==> config.mk <==
export PLATFORM = asap7
export DESIGN_NAME = i2c_reg_sequencer
export DESIGN_NICKNAME = d
export VERILOG_FILES = /design/src/rtl/i2c_pkg.sv /design/src/rtl/i2c_reg_bank.sv /design/src/rtl/i2c_reg_sequencer.sv
export SDC_FILE = /design/constraint.sdc
export NUM_CORES = 1
export LEC_CHECK = 0
export BUFFER_PORTS_ARGS = -buffer_cell BUFx2_ASAP7_75t_R
export CORE_ASPECT_RATIO = 0.75
export CORE_MARGIN = 2
export CORE_UTILIZATION = 34
export CORNER = WC
export DETAILED_ROUTE_END_ITERATION = 16
export SLEW_MARGIN = 10
export SYNTH_ARGS = -nofsm -noshare
export SYNTH_HDL_FRONTEND = slang
export SYNTH_SLANG_ARGS = --single-unit
==> constraint.sdc <==
# times in ps, capacitances in fF
create_clock -name clock -period 550 [get_ports clock]
set_input_delay 55 -clock clock [delete_from_list [all_inputs] [get_ports clock]]
set_output_delay 55 -clock clock [all_outputs]
set_load 1 [all_outputs]
==> src/rtl/i2c_pkg.sv <==
// Types and constants shared by the I2C register sequencer and its register bank.
package i2c_pkg;

  typedef logic [7:0] byte_t;

  typedef enum logic [1:0] {
    IDLE  = 2'd0,
    PTR   = 2'd1,
    WDATA = 2'd2,
    RDATA = 2'd3
  } seq_state_t;

  localparam byte_t TX_FILL = 8'hFF;

endpackage

==> src/rtl/i2c_reg_bank.sv <==
// Read/write configuration storage with one write port and a combinational
// read mux covering the whole address space, read-only status included.
module i2c_reg_bank
  import i2c_pkg::*;
#(
  parameter  int DEPTH   = 16,
  parameter  int RW_REGS = 8,
  localparam int AW      = $clog2(DEPTH)
) (
  input  logic                         clock,
  input  logic                         reset,
  input  logic                         we,
  input  logic [AW-1:0]                addr,
  input  byte_t                        wdata,
  input  logic [AW-1:0]                raddr,
  input  logic [(DEPTH-RW_REGS)*8-1:0] status_in,
  output byte_t                        rdata,
  output logic [RW_REGS*8-1:0]         cfg_out
);

  byte_t mem    [RW_REGS];
  byte_t rd_map [DEPTH];

  // Storage write; the sequencer only raises we for read/write addresses.
  always_ff @(posedge clock or posedge reset) begin
    if (reset) begin
      for (int i = 0; i < RW_REGS; i++) mem[i] <= 8'h00;
    end else if (we) begin
      for (int i = 0; i < RW_REGS; i++) begin
        if (addr == AW'(i)) mem[i] <= wdata;
      end
    end
  end

  for (genvar g = 0; g < DEPTH; g++) begin : g_map
    if (g < RW_REGS) begin : g_rw
      assign rd_map[g]          = mem[g];
      assign cfg_out[g*8 +: 8]  = mem[g];
    end else begin : g_ro
      assign rd_map[g] = status_in[(g-RW_REGS)*8 +: 8];
    end
  end

  assign rdata = rd_map[raddr];

endmodule

==> src/rtl/i2c_reg_sequencer.sv <==
// I2C slave transaction controller: pointer/write/read sequencing over the
// register bank, local-port write arbitration (I2C first) and a sticky error.
module i2c_reg_sequencer
  import i2c_pkg::*;
#(
  parameter  int DEPTH   = 16,
  parameter  int RW_REGS = 8,
  localparam int AW      = $clog2(DEPTH)
) (
  input  logic                         clock,
  input  logic                         reset,
  input  logic                         txn_start,
  input  logic                         txn_rw,
  input  logic                         txn_stop,
  input  logic                         rx_valid,
  input  logic [7:0]                   rx_data,
  input  logic                         tx_req,
  output logic                         tx_load,
  output logic [7:0]                   tx_data,
  input  logic                         loc_we,
  input  logic [AW-1:0]                loc_addr,
  input  logic [7:0]                   loc_wdata,
  output logic                         loc_ack,
  input  logic [(DEPTH-RW_REGS)*8-1:0] status_in,
  output logic [RW_REGS*8-1:0]         cfg_out,
  output logic                         err,
  input  logic                         err_clr
);

  // One extra bit so RW_REGS == DEPTH still compares correctly.
  localparam logic [AW:0] RW_LIMIT = (AW+1)'(RW_REGS);

  seq_state_t    state;
  logic [AW-1:0] pointer;
  logic          ptr_rw;
  logic          loc_rw;
  logic          i2c_wr;
  logic          loc_accept;
  logic          new_err;
  logic          bank_we;
  logic [AW-1:0] bank_addr;
  byte_t         bank_wdata;
  byte_t         rd_data;

  i2c_reg_bank #(
    .DEPTH   (DEPTH),
    .RW_REGS (RW_REGS)
  ) u_bank (
    .clock     (clock),
    .reset     (reset),
    .we        (bank_we),
    .addr      (bank_addr),
    .wdata     (bank_wdata),
    .raddr     (pointer),
    .status_in (status_in),
    .rdata     (rd_data),
    .cfg_out   (cfg_out)
  );

  // Write-port arbitration and error detection; a request is ignored in its ack cycle.
  always_comb begin
    ptr_rw     = ({1'b0, pointer} < RW_LIMIT);
    loc_rw     = ({1'b0, loc_addr} < RW_LIMIT);
    i2c_wr     = rx_valid && (state == WDATA) && ptr_rw;
    loc_accept = loc_we && !loc_ack && !i2c_wr;
    bank_we    = i2c_wr || (loc_accept && loc_rw);
    if (i2c_wr) begin
      bank_addr  = pointer;
      bank_wdata = rx_data;
    end else begin
      bank_addr  = loc_addr;
      bank_wdata = loc_wdata;
    end
    new_err = (rx_valid && (state != PTR) && !((state == WDATA) && ptr_rw))
           || (tx_req && (state != RDATA))
           || (loc_accept && !loc_rw);
  end

  // Sequencer FSM with pointer, transmit register, local ack and sticky error.
  always_ff @(posedge clock or posedge reset) begin
    if (reset) begin
      state   <= IDLE;
      pointer <= '0;
      tx_load <= 1'b0;
      tx_data <= 8'h00;
      loc_ack <= 1'b0;
      err     <= 1'b0;
    end else begin
      tx_load <= 1'b0;
      loc_ack <= loc_accept;
      case (state)
        IDLE:  state <= IDLE;
        PTR: begin
          if (rx_valid) begin
            pointer <= rx_data[AW-1:0];
            state   <= WDATA;
          end
        end
        WDATA: begin
          if (rx_valid) pointer <= pointer + AW'(1);
        end
        RDATA: begin
          if (tx_req) begin
            tx_data <= rd_data;
            tx_load <= 1'b1;
            pointer <= pointer + AW'(1);
          end
        end
        default: state <= IDLE;
      endcase
      // The slave never stalls: answer out-of-place requests with filler.
      if (tx_req && (state != RDATA)) begin
        tx_data <= TX_FILL;
        tx_load <= 1'b1;
      end
      if (txn_start) begin
        state <= txn_rw ? RDATA : PTR;
      end else if (txn_stop) begin
        state <= IDLE;
      end
      if (new_err) begin
        err <= 1'b1;
      end else if (err_clr) begin
        err <= 1'b0;
      end
    end
  end

endmodule

==> results.sh, run 1 <==
export IMPL_antenna_diode_count=0
export IMPL_async_flop_share_pct=100.0
export IMPL_yosysSeqAreaShare_pct=36.62
export IMPL_grt_total_usage_pct=7.777
export IMPL_rr_endpoint="u_bank.cfg_out[28]"
export IMPL_hold_class="input port to async pin"
export IMPL_p_clk_share_pct=14.2
export IMPL_pwr_share_comb_pct=49.2
export IMPL_die_y_um=17.60
export IMPL_cp_start_kind="flop"
export IMPL_cts_buffers=9
export IMPL_grt_pass1_wl_um=3736
export IMPL_fmax_ghz=2.021
export IMPL_htreeDepth=3
export IMPL_crit_arrival_ps=555
export IMPL_cts_tree="done"
export IMPL_slowest_delay_ps=136
export IMPL_reg2reg_slack_ps=55
export IMPL_vias=6959
export IMPL_rsz0062_at_grt="false"
export IMPL_final_nets=955
export IMPL_rows=49
export IMPL_slew_limit_headroom_pct=47.27
export IMPL_path_cells="INVx3, AO31x2, OA33x2, NOR2x2, AOI21x1"
export IMPL_power_leakage_nw=943.2
export IMPL_switching_power_w=0.0002523
export IMPL_crit_end="u_bank.cfg_out[28]"
export IMPL_p_per_area_mw_per_mm2=6504
export IMPL_drive_gt1_share_pct=42.31
export IMPL_place_detailed_hpwl_um=2038
export IMPL_crit_path_top_delay_cell="DFFASRHQNx1"
export IMPL_maxSlewViolCount=0
export IMPL_start_util_pct=35.14
export IMPL_area_delta_synth_final_pct=19.89
export IMPL_r2r_cells=5
export IMPL_syn_inst=626
export IMPL_finalCriticalPeriod_ps=494.7
export IMPL_crit_start="state[1]"
export IMPL_overflow=0
export IMPL_ys_flop_type="DFFASRHQNx1"
export IMPL_drc_errors=0
export IMPL_ys_types=39
export IMPL_clk_pin_slew_ps=39
export IMPL_endpoint_kind="flop"
export IMPL_cts_buffer_depth=2
export IMPL_status="completed"
export IMPL_drtIter0Drc=128
export IMPL_dp_slack_ps=66.29
export IMPL_r2r_start="state[1]"
export IMPL_clock_sink_count=81
export IMPL_critical_path_class="flop to flop"
export IMPL_layout_commonest_cell="BUFx2"
export IMPL_p_sw_share_pct=38.59
export IMPL_design_die_area_um2=389.5
export IMPL_yosys_warnings=1
export IMPL_ios=168
export IMPL_internal_power_w=0.0004006
export IMPL_gp_congestion=0.5801
export IMPL_cap_viol_max_count=0
export IMPL_crit_fanout=21
export IMPL_syn_cell_area_um2=83.85
export IMPL_setup_slack_ps=55.29
export IMPL_io_buffer_count=167
export IMPL_coreArea_um2=238.6
export IMPL_ys_ff_latch=81
export IMPL_root_buffer="BUFx4"
export IMPL_fp_dieW_um=22.13
export IMPL_tightest_slew_ps=168.7
export IMPL_skew_ps=8.493
export IMPL_setup_viol=0
export IMPL_avgSynthCellArea_um2=0.1339
export IMPL_finalHoldViolCount=0
export IMPL_finalPower_w=0.0006539
export IMPL_cp_data_required_time_ps=611
export IMPL_grt_max_degree=65
export IMPL_layout_common_cells="181 x BUFx2, 103 x INVx1, 83 x AOI21x1, 81 x DFFASRHQNx1, 81 x TIEHIx1"
export IMPL_drt_first_pass_iters=4
export IMPL_antenna_left=0
export IMPL_grt_pass1_vias=6160
export IMPL_finalSetupTns_ps=0
export IMPL_wire_per_inst_um=2.667
export IMPL_clock_latency_ps=97
export IMPL_avgViaCountPerCell=7.226
export IMPL_fin_crit_sh_pct=89.95
export IMPL_wirelength_um=2568
export IMPL_vdd_ir_drop_max_v=0.001675
export IMPL_p_seq_share_pct=36.6
==> logic make-up after synthesis <==
logic type | synth area share (%)
other | 0.05216
and+or+nand+nor | 17.11
AOI/OAI and AO/OA | 33.65
DFF | 36.62
buffers and inverters | 12.57
==> through the flow <==
| step | utilization, % | cell area [µm²] | cells | hold slack (ps) |
|---|---|---|---|---|
| finish | 42.13 | 100.5 | 963 | 8.621 |
| CTS | 42.13 | 100.5 | 963 | 9.155 |
| global route | 42.13 | 100.5 | 963 | 7.880 |
| floorplan | - | 87.35 | 706 | 36.14 |
| global placement | 41.17 | 98.24 | 942 | 70.40 |
| detailed placement | 41.17 | 98.24 | 942 | 70.06 |
==> cell usage after synthesis, drive strengths merged, types with 3 or more instances <==
cell	instances	area [µm²]
OA21	69	7.042
NAND2	59	5.511
AND4	10	1.035
NOR2	7	0.8456
AO32	3	0.3499
AOI211	8	1.400
AOI22	9	1.312
AND2	12	1.108
OA222	6	1.050
OR4	11	1.123
OR2	11	0.9623
DFFASRHQN	81	30.71
AOI21	83	9.681
OA211	31	3.616
AO31	3	0.6998
BUF	45	5.570
AND3	36	3.237
OR3	6	0.5249
INV	110	4.972
AO21	14	1.225
==> final cells by class <==
class                           count  area [µm²]
Sequential cell                    81       30.71
Clock buffer                       13       1.706
Tie cell                           81       3.543
Clock inverter                      1     0.07290
Fill cell                        1319       138.1
Timing Repair Buffer              190       14.07
Inverter                          110       5.016
Tap cell                           98       2.858
Multi-Input combinational cell    389       42.56
==> per-layer routing <==
metal  GRT usage, %  wire [µm]  part of all wire, %
M2            19.13       1040                   40
M3            13.15       1047                   41
M4            3.900        349                   14
M5            2.199        130                  5.1
M6                0          0                    0
M7                0          0                    0
==> sequential cells by signal, summed over array words and instances (netlist names) <==
name	flops
state	2
loc_ack	1
tx_load	1
pointer	4
tx_data	8
u_bank.cfg_out	64
err	1
==> critical path: cells and delay by family (launching register included) <==
kind | cells | cell delay, ps
AOI/OAI and AO/OA | 3 | 175
DFF | 1 | 136
buffers and inverters | 1 | 69
and+or+nand+nor | 1 | 68
==> power by group through the flow <==
stage	combinational, W	sequential [W]	clock (W)
after floorplan	0.000244	0.000235	0
after global placement	0.000324	0.000243	0
after detailed placement	0.000324	0.000243	0
after CTS	0.000326	0.000239	0.0000933
after global routing	0.000343	0.000242	0.0000971
final	0.000322	0.000240	0.0000927
==> how the worst min path moves through the flow <==
stage	endpoint	cells after the start	start	slack (ps)
floorplan	tx_load	0	tx_req	36
global placement	tx_load	1	tx_req	70
detailed placement	tx_load	1	tx_req	70
CTS	pointer[1]	4	rx_data[1]	9
global route	pointer[1]	4	rx_data[1]	8
finish	u_bank.cfg_out[42]	3	reset	9
==> repair_timing <==
item | 4_1_cts | 5_1_grt
setup buffers | 0 | 0
hold endpoints to repair | 36 | 0
resized for setup | 0 | 0
hold buffers | 7 | 0
(Power assumes the default switching activity.)
==> run 2, diff against run 1 <==
--- a/config.mk
+++ b/config.mk
@@ -6,11 +6,13 @@
 export NUM_CORES = 1
 export LEC_CHECK = 0
 export BUFFER_PORTS_ARGS = -buffer_cell BUFx2_ASAP7_75t_R
+export CAP_MARGIN = 0
 export CORE_ASPECT_RATIO = 0.75
 export CORE_MARGIN = 2
-export CORE_UTILIZATION = 34
+export CORE_UTILIZATION = 55
 export CORNER = WC
 export DETAILED_ROUTE_END_ITERATION = 16
+export PLACE_DENSITY = 0.83
 export SLEW_MARGIN = 10
 export SYNTH_ARGS = -nofsm -noshare
 export SYNTH_HDL_FRONTEND = slang
==> run 2 against run 1 <==
  * Sequential power barely moved
  * Die area down 31%
  * Setup slack worse by 37 ps
  * Largest power group unchanged
==> results.sh, run 2 (synthesized netlist as in run 1, its figures left out) <==
export IMPL_status="completed"
export IMPL_io_buffer_count=167
export IMPL_antenna_diode_count=0
export IMPL_wire_per_inst_um=2.478
export IMPL_area_delta_synth_final_pct=18.64
export IMPL_crit_arrival_ps=595
export IMPL_switching_power_w=0.0002527
export IMPL_grt_total_usage_pct=10.24
export IMPL_clock_sink_count=81
export IMPL_drc_errors=0
export IMPL_coreArea_um2=149.5
export IMPL_root_buffer="BUFx4"
export IMPL_p_seq_share_pct=36.9
export IMPL_holdWs_ps=12.87
export IMPL_start_util_pct=56.07
export IMPL_grt_pass1_vias=6339
export IMPL_gp_congestion=0.6146
export IMPL_dp_cells=917
export IMPL_tightest_slew_ps=266.8
export IMPL_cp_data_required_time_ps=613
export IMPL_drtIter0Drc=188
export IMPL_fin_util_pct=66.52
export IMPL_p_clk_share_pct=14.0
export IMPL_slew_limit_headroom_pct=16.62
export IMPL_post_dp_cell_area_um2=97.22
export IMPL_fin_crit_sh_pct=96.60
export IMPL_fp_dieW_um=18.26
export IMPL_fmax_ghz=1.882
export IMPL_p_per_area_mw_per_mm2=6535
export IMPL_cts_buffers=9
export IMPL_setup_viol=0
export IMPL_postCtsSetupRepairBufs=0
export IMPL_seq_area_um2=30.71
export IMPL_r2r_cells=5
export IMPL_vdd_ir_drop_max_v=0.002406
export IMPL_final_nets=949
export IMPL_ctsResizeCount=0
export IMPL_rows=39
export IMPL_grt_pass1_wl_um=3515
export IMPL_internal_power_w=0.0003965
export IMPL_rsz0062_at_grt="false"
export IMPL_maxSlewViolCount=0
export IMPL_skew_ps=7.394
export IMPL_layout_commonest_cell="BUFx2"
export IMPL_antenna_left=0
export IMPL_fin_cells=939
export IMPL_cts_hold_buf=6
export IMPL_drive_gt1_share_pct=42.04
export IMPL_design_die_area_um2=268.3
export IMPL_htreeDepth=3
export IMPL_ios=168
export IMPL_finalCriticalPeriod_ps=531.3
export IMPL_nFillCells=797
export IMPL_drt_first_pass_iters=4
export IMPL_wirelength_um=2327
export IMPL_largest_reg_flops=64
export IMPL_cap_viol_max_count=0
export IMPL_p_sw_share_pct=38.87
export IMPL_clock_latency_ps=97
export IMPL_cts_tree="done"
export IMPL_clk_pin_slew_ps=39
export IMPL_vias=7005
export IMPL_critical_path_class="flop to flop"
export IMPL_die_y_um=14.69
export IMPL_cts_buffer_depth=2
export IMPL_layout_common_cells="180 x BUFx2, 103 x INVx1, 83 x AOI21x1, 81 x DFFASRHQNx1, 81 x TIEHIx1"
export IMPL_cp_start_kind="flop"
export IMPL_grt_max_degree=56
export IMPL_power_leakage_nw=932.1
export IMPL_hold_depth=4
export IMPL_multi_input_area_um2=42.56
export IMPL_endpoint_kind="flop"
export IMPL_finalHoldViolCount=0
export IMPL_crit_fanout=18
export IMPL_pwr_share_comb_pct=49.1
export IMPL_finalSetupTns_ps=0
export IMPL_hold_class="input port to flop"
export IMPL_final_area_um2=99.48
export IMPL_avgViaCountPerCell=7.460
export IMPL_overflow=0
export IMPL_place_detailed_hpwl_um=1844
run 2: cell count changes in the layout (fill, tap and decap cells not counted), sizes merged:
cell	previous run	this run
INV	111	113
BUF	203	197
run 2: critical path, cell delays in order, from the launching register on:
cell and delay (ps):
DFFASRHQNx1 130, AND2x4 61, AND4x1 56, OR4x1 119, NOR2x2 92, AOI21x1 30
run 2: metrics by stage:
| stage | worst slack (ps) | power [W] |
|---|---|---|
| global route | 2.840 | 0.0006741 |
| finish | 18.70 | 0.0006501 |
| CTS | 31.08 | 0.0006499 |
| global placement | 51.03 | 0.0005558 |
| detailed placement | 37.65 | 0.0005614 |
| floorplan | 119.2 | 0.0004782 |
run 2: final timing paths:
kind,start,end,slack (ps)
setup / recovery,state[0],u_bank.cfg_out[0],19
hold / removal,rx_data[1],pointer[1],13
setup reg to reg,state[0],u_bank.cfg_out[0],19
hold reg to reg,tx_data[1],tx_data[1],83
max in group asynchronous,reset,u_bank.cfg_out[0],371
min in group asynchronous,reset,u_bank.cfg_out[42],18
run 2: power groups by stage:
stage	registers, W	logic [W]	clock network (W)
after floorplan	0.000235	0.000244	0
after global placement	0.000241	0.000314	0
after detailed placement	0.000242	0.000319	0
after CTS	0.000239	0.000321	0.0000906
after global routing	0.000242	0.000337	0.0000953
final	0.000240	0.000319	0.0000912
run 2: layer usage:
metal	vias to the layer above	GRT usage, %	routed length, µm	part of all wire (%)
M7	-	0	0	0
M6	0	0	0	0
M5	0	3.300	148	6.4
M4	128	5.786	388	17
M3	659	18.34	1007	43
M2	3702	23.12	783	34
M1	2516	-	-	-
run 2: final cells by class:
class | count | area share, %
multi-input cells | 389 | 42.78
clock buffers | 13 | 1.583
inverters | 110 | 5.027
tie cells | 81 | 3.561
flip-flops and latches | 81 | 30.87
repair buffers | 184 | 13.65
well taps | 78 | 2.286
clock inverters | 3 | 0.2492
==> run 3, diff against run 2 <==
--- a/config.mk
+++ b/config.mk
@@ -9,10 +9,9 @@
 export CAP_MARGIN = 0
 export CORE_ASPECT_RATIO = 0.75
 export CORE_MARGIN = 2
-export CORE_UTILIZATION = 55
+export CORE_UTILIZATION = 25
 export CORNER = WC
 export DETAILED_ROUTE_END_ITERATION = 16
-export PLACE_DENSITY = 0.83
 export SLEW_MARGIN = 10
 export SYNTH_ARGS = -nofsm -noshare
 export SYNTH_HDL_FRONTEND = slang
==> run 3 against run 2 <==
  * Fmax increased by 6.7%
  * Die area grew 86%
  * Utilization shrank 36 points
  * Setup slack gained 33 ps
  * Critical endpoint is now u_bank.cfg_out[21]
  * Largest cell class unchanged
  * Largest power group unchanged
==> results.sh, run 3 (synthesized netlist as in run 1, its figures left out) <==
export IMPL_vias=6974
export IMPL_root_buffer="BUFx4"
export IMPL_final_nets=959
export IMPL_cap_viol_max_count=0
export IMPL_grt_max_degree=57
export IMPL_status="completed"
export IMPL_endpoint_kind="flop"
export IMPL_start_util_pct=25.42
export IMPL_grt_pass1_vias=6321
export IMPL_min_from="rx_data[1]"
export IMPL_overflow=0
export IMPL_clock_sink_count=81
export IMPL_place_detailed_hpwl_um=2210
export IMPL_fin_crit_sh_pct=90.55
export IMPL_p_per_area_mw_per_mm2=6398
export IMPL_fp_dieW_um=25.15
export IMPL_drt_first_pass_iters=4
export IMPL_fin_cells=987
export IMPL_rows=58
export IMPL_setup_slack_ps=51.96
export IMPL_clock_latency_ps=98
export IMPL_slew_limit_headroom_pct=31.81
export IMPL_cts_buffer_depth=2
export IMPL_finalSetupTns_ps=0
export IMPL_crit_start="state[1]"
export IMPL_wire_per_inst_um=2.782
export IMPL_finalHoldViolCount=0
export IMPL_layout_commonest_cell="BUFx2"
export IMPL_skew_ps=7.847
export IMPL_fmax_ghz=2.008
export IMPL_largest_reg_flops=64
export IMPL_io_buffer_count=167
export IMPL_cp_start_kind="flop"
export IMPL_dp_cells=964
export IMPL_layout_common_cells="188 x BUFx2, 103 x INVx1, 83 x AOI21x1, 81 x DFFASRHQNx1, 81 x TIEHIx1"
export IMPL_drtIter0Drc=139
export IMPL_cts_tree="done"
export IMPL_crit_arrival_ps=587
export IMPL_htreeDepth=3
export IMPL_die_y_um=19.86
export IMPL_drive_gt1_share_pct=42.82
export IMPL_r2r_start="state[1]"
export IMPL_gp_congestion=0.5632
export IMPL_hold_class="input port to flop"
export IMPL_area_delta_synth_final_pct=20.62
export IMPL_coreArea_um2=329.8
export IMPL_antenna_left=0
export IMPL_holdWs_ps=8.745
export IMPL_maxSlewViolCount=0
export IMPL_critical_path_class="flop to flop"
export IMPL_clk_pin_slew_ps=41
export IMPL_crit_fanout=21
export IMPL_avgViaCountPerCell=7.066
export IMPL_cts_buffers=9
export IMPL_vdd_ir_drop_max_v=0.001743
export IMPL_finalPower_w=0.0006471
export IMPL_power_leakage_nw=939.6
export IMPL_drc_errors=0
export IMPL_postCtsSetupRepairBufs=0
export IMPL_tightest_slew_ps=218.2
export IMPL_rsz0062_at_grt="false"
export IMPL_wirelength_um=2746
export IMPL_ios=168
export IMPL_grt_total_usage_pct=6.501
export IMPL_design_die_area_um2=499.4
export IMPL_grt_pass1_wl_um=3959
export IMPL_antenna_diode_count=0
export IMPL_finalCriticalPeriod_ps=498.0
export IMPL_setup_viol=0
export IMPL_dp_slack_ps=20.57
export IMPL_cp_data_required_time_ps=639
run 3: final cells by class:
cell class / instances / area (µm²)
Clock buffer: 12 / 1.239
Clock inverter: 4 / 0.3353
Fill cell: 1643 / 228.7
Inverter: 110 / 5.016
Multi-Input combinational cell: 389 / 42.57
Sequential cell: 81 / 30.71
Tap cell: 116 / 3.383
Tie cell: 81 / 3.543
Timing Repair Buffer: 194 / 14.35
run 3: critical path, stage by stage, from the launching register on:
cell	delay, ps
DFFASRHQNx1	133
INVx3	68
AO31x2	57
INVx4	15
AO32x1	46
BUFx2	69
NAND2x2	71
AOI21x1	26
run 3: final timing paths:
kind | endpoint | slack (ps) | cells after the start
setup / recovery | u_bank.cfg_out[21] | 52 | 7
hold / removal | pointer[1] | 9 | 4
setup reg to reg | u_bank.cfg_out[21] | 52 | 7
hold reg to reg | u_bank.cfg_out[54] | 83 | 1
max in group asynchronous | u_bank.cfg_out[22] | 345 | 4
min in group asynchronous | u_bank.cfg_out[42] | 23 | 3
run 3: what timing repair did:
action / CTS / global route
endpoints found under the hold margin: 4 / 6
endpoints found under the setup margin: 0 / 14
gates resized for setup: 0 / 1
hold buffers: 6 / 1
run 3: through the flow:
step,utilization (%),cell area (µm²)
floorplan,-,87.35
global placement,30.03,99.04
detailed placement,30.03,99.04
CTS,30.64,101.1
global route,30.67,101.1
finish,30.67,101.1
run 3: per-layer routing:
layer	vias up	GRT usage [%]	wire, µm	part of all wire (%)
M6	0	0	0	0
M1	2536	-	-	-
M5	2	2.501	209	7.6
M2	3845	14.53	1053	38
M7	-	0	0	0
M3	459	11.93	1186	43
M4	132	3.009	296	11
run 3: power breakdown:
| group | internal [W] | switching [W] | leakage [nW] |
|---|---|---|---|
| clock network | 0.0000333 | 0.0000494 | 25.3 |
| registers | 0.000197 | 0.0000417 | 225 |
| logic | 0.000158 | 0.000167 | 690 |
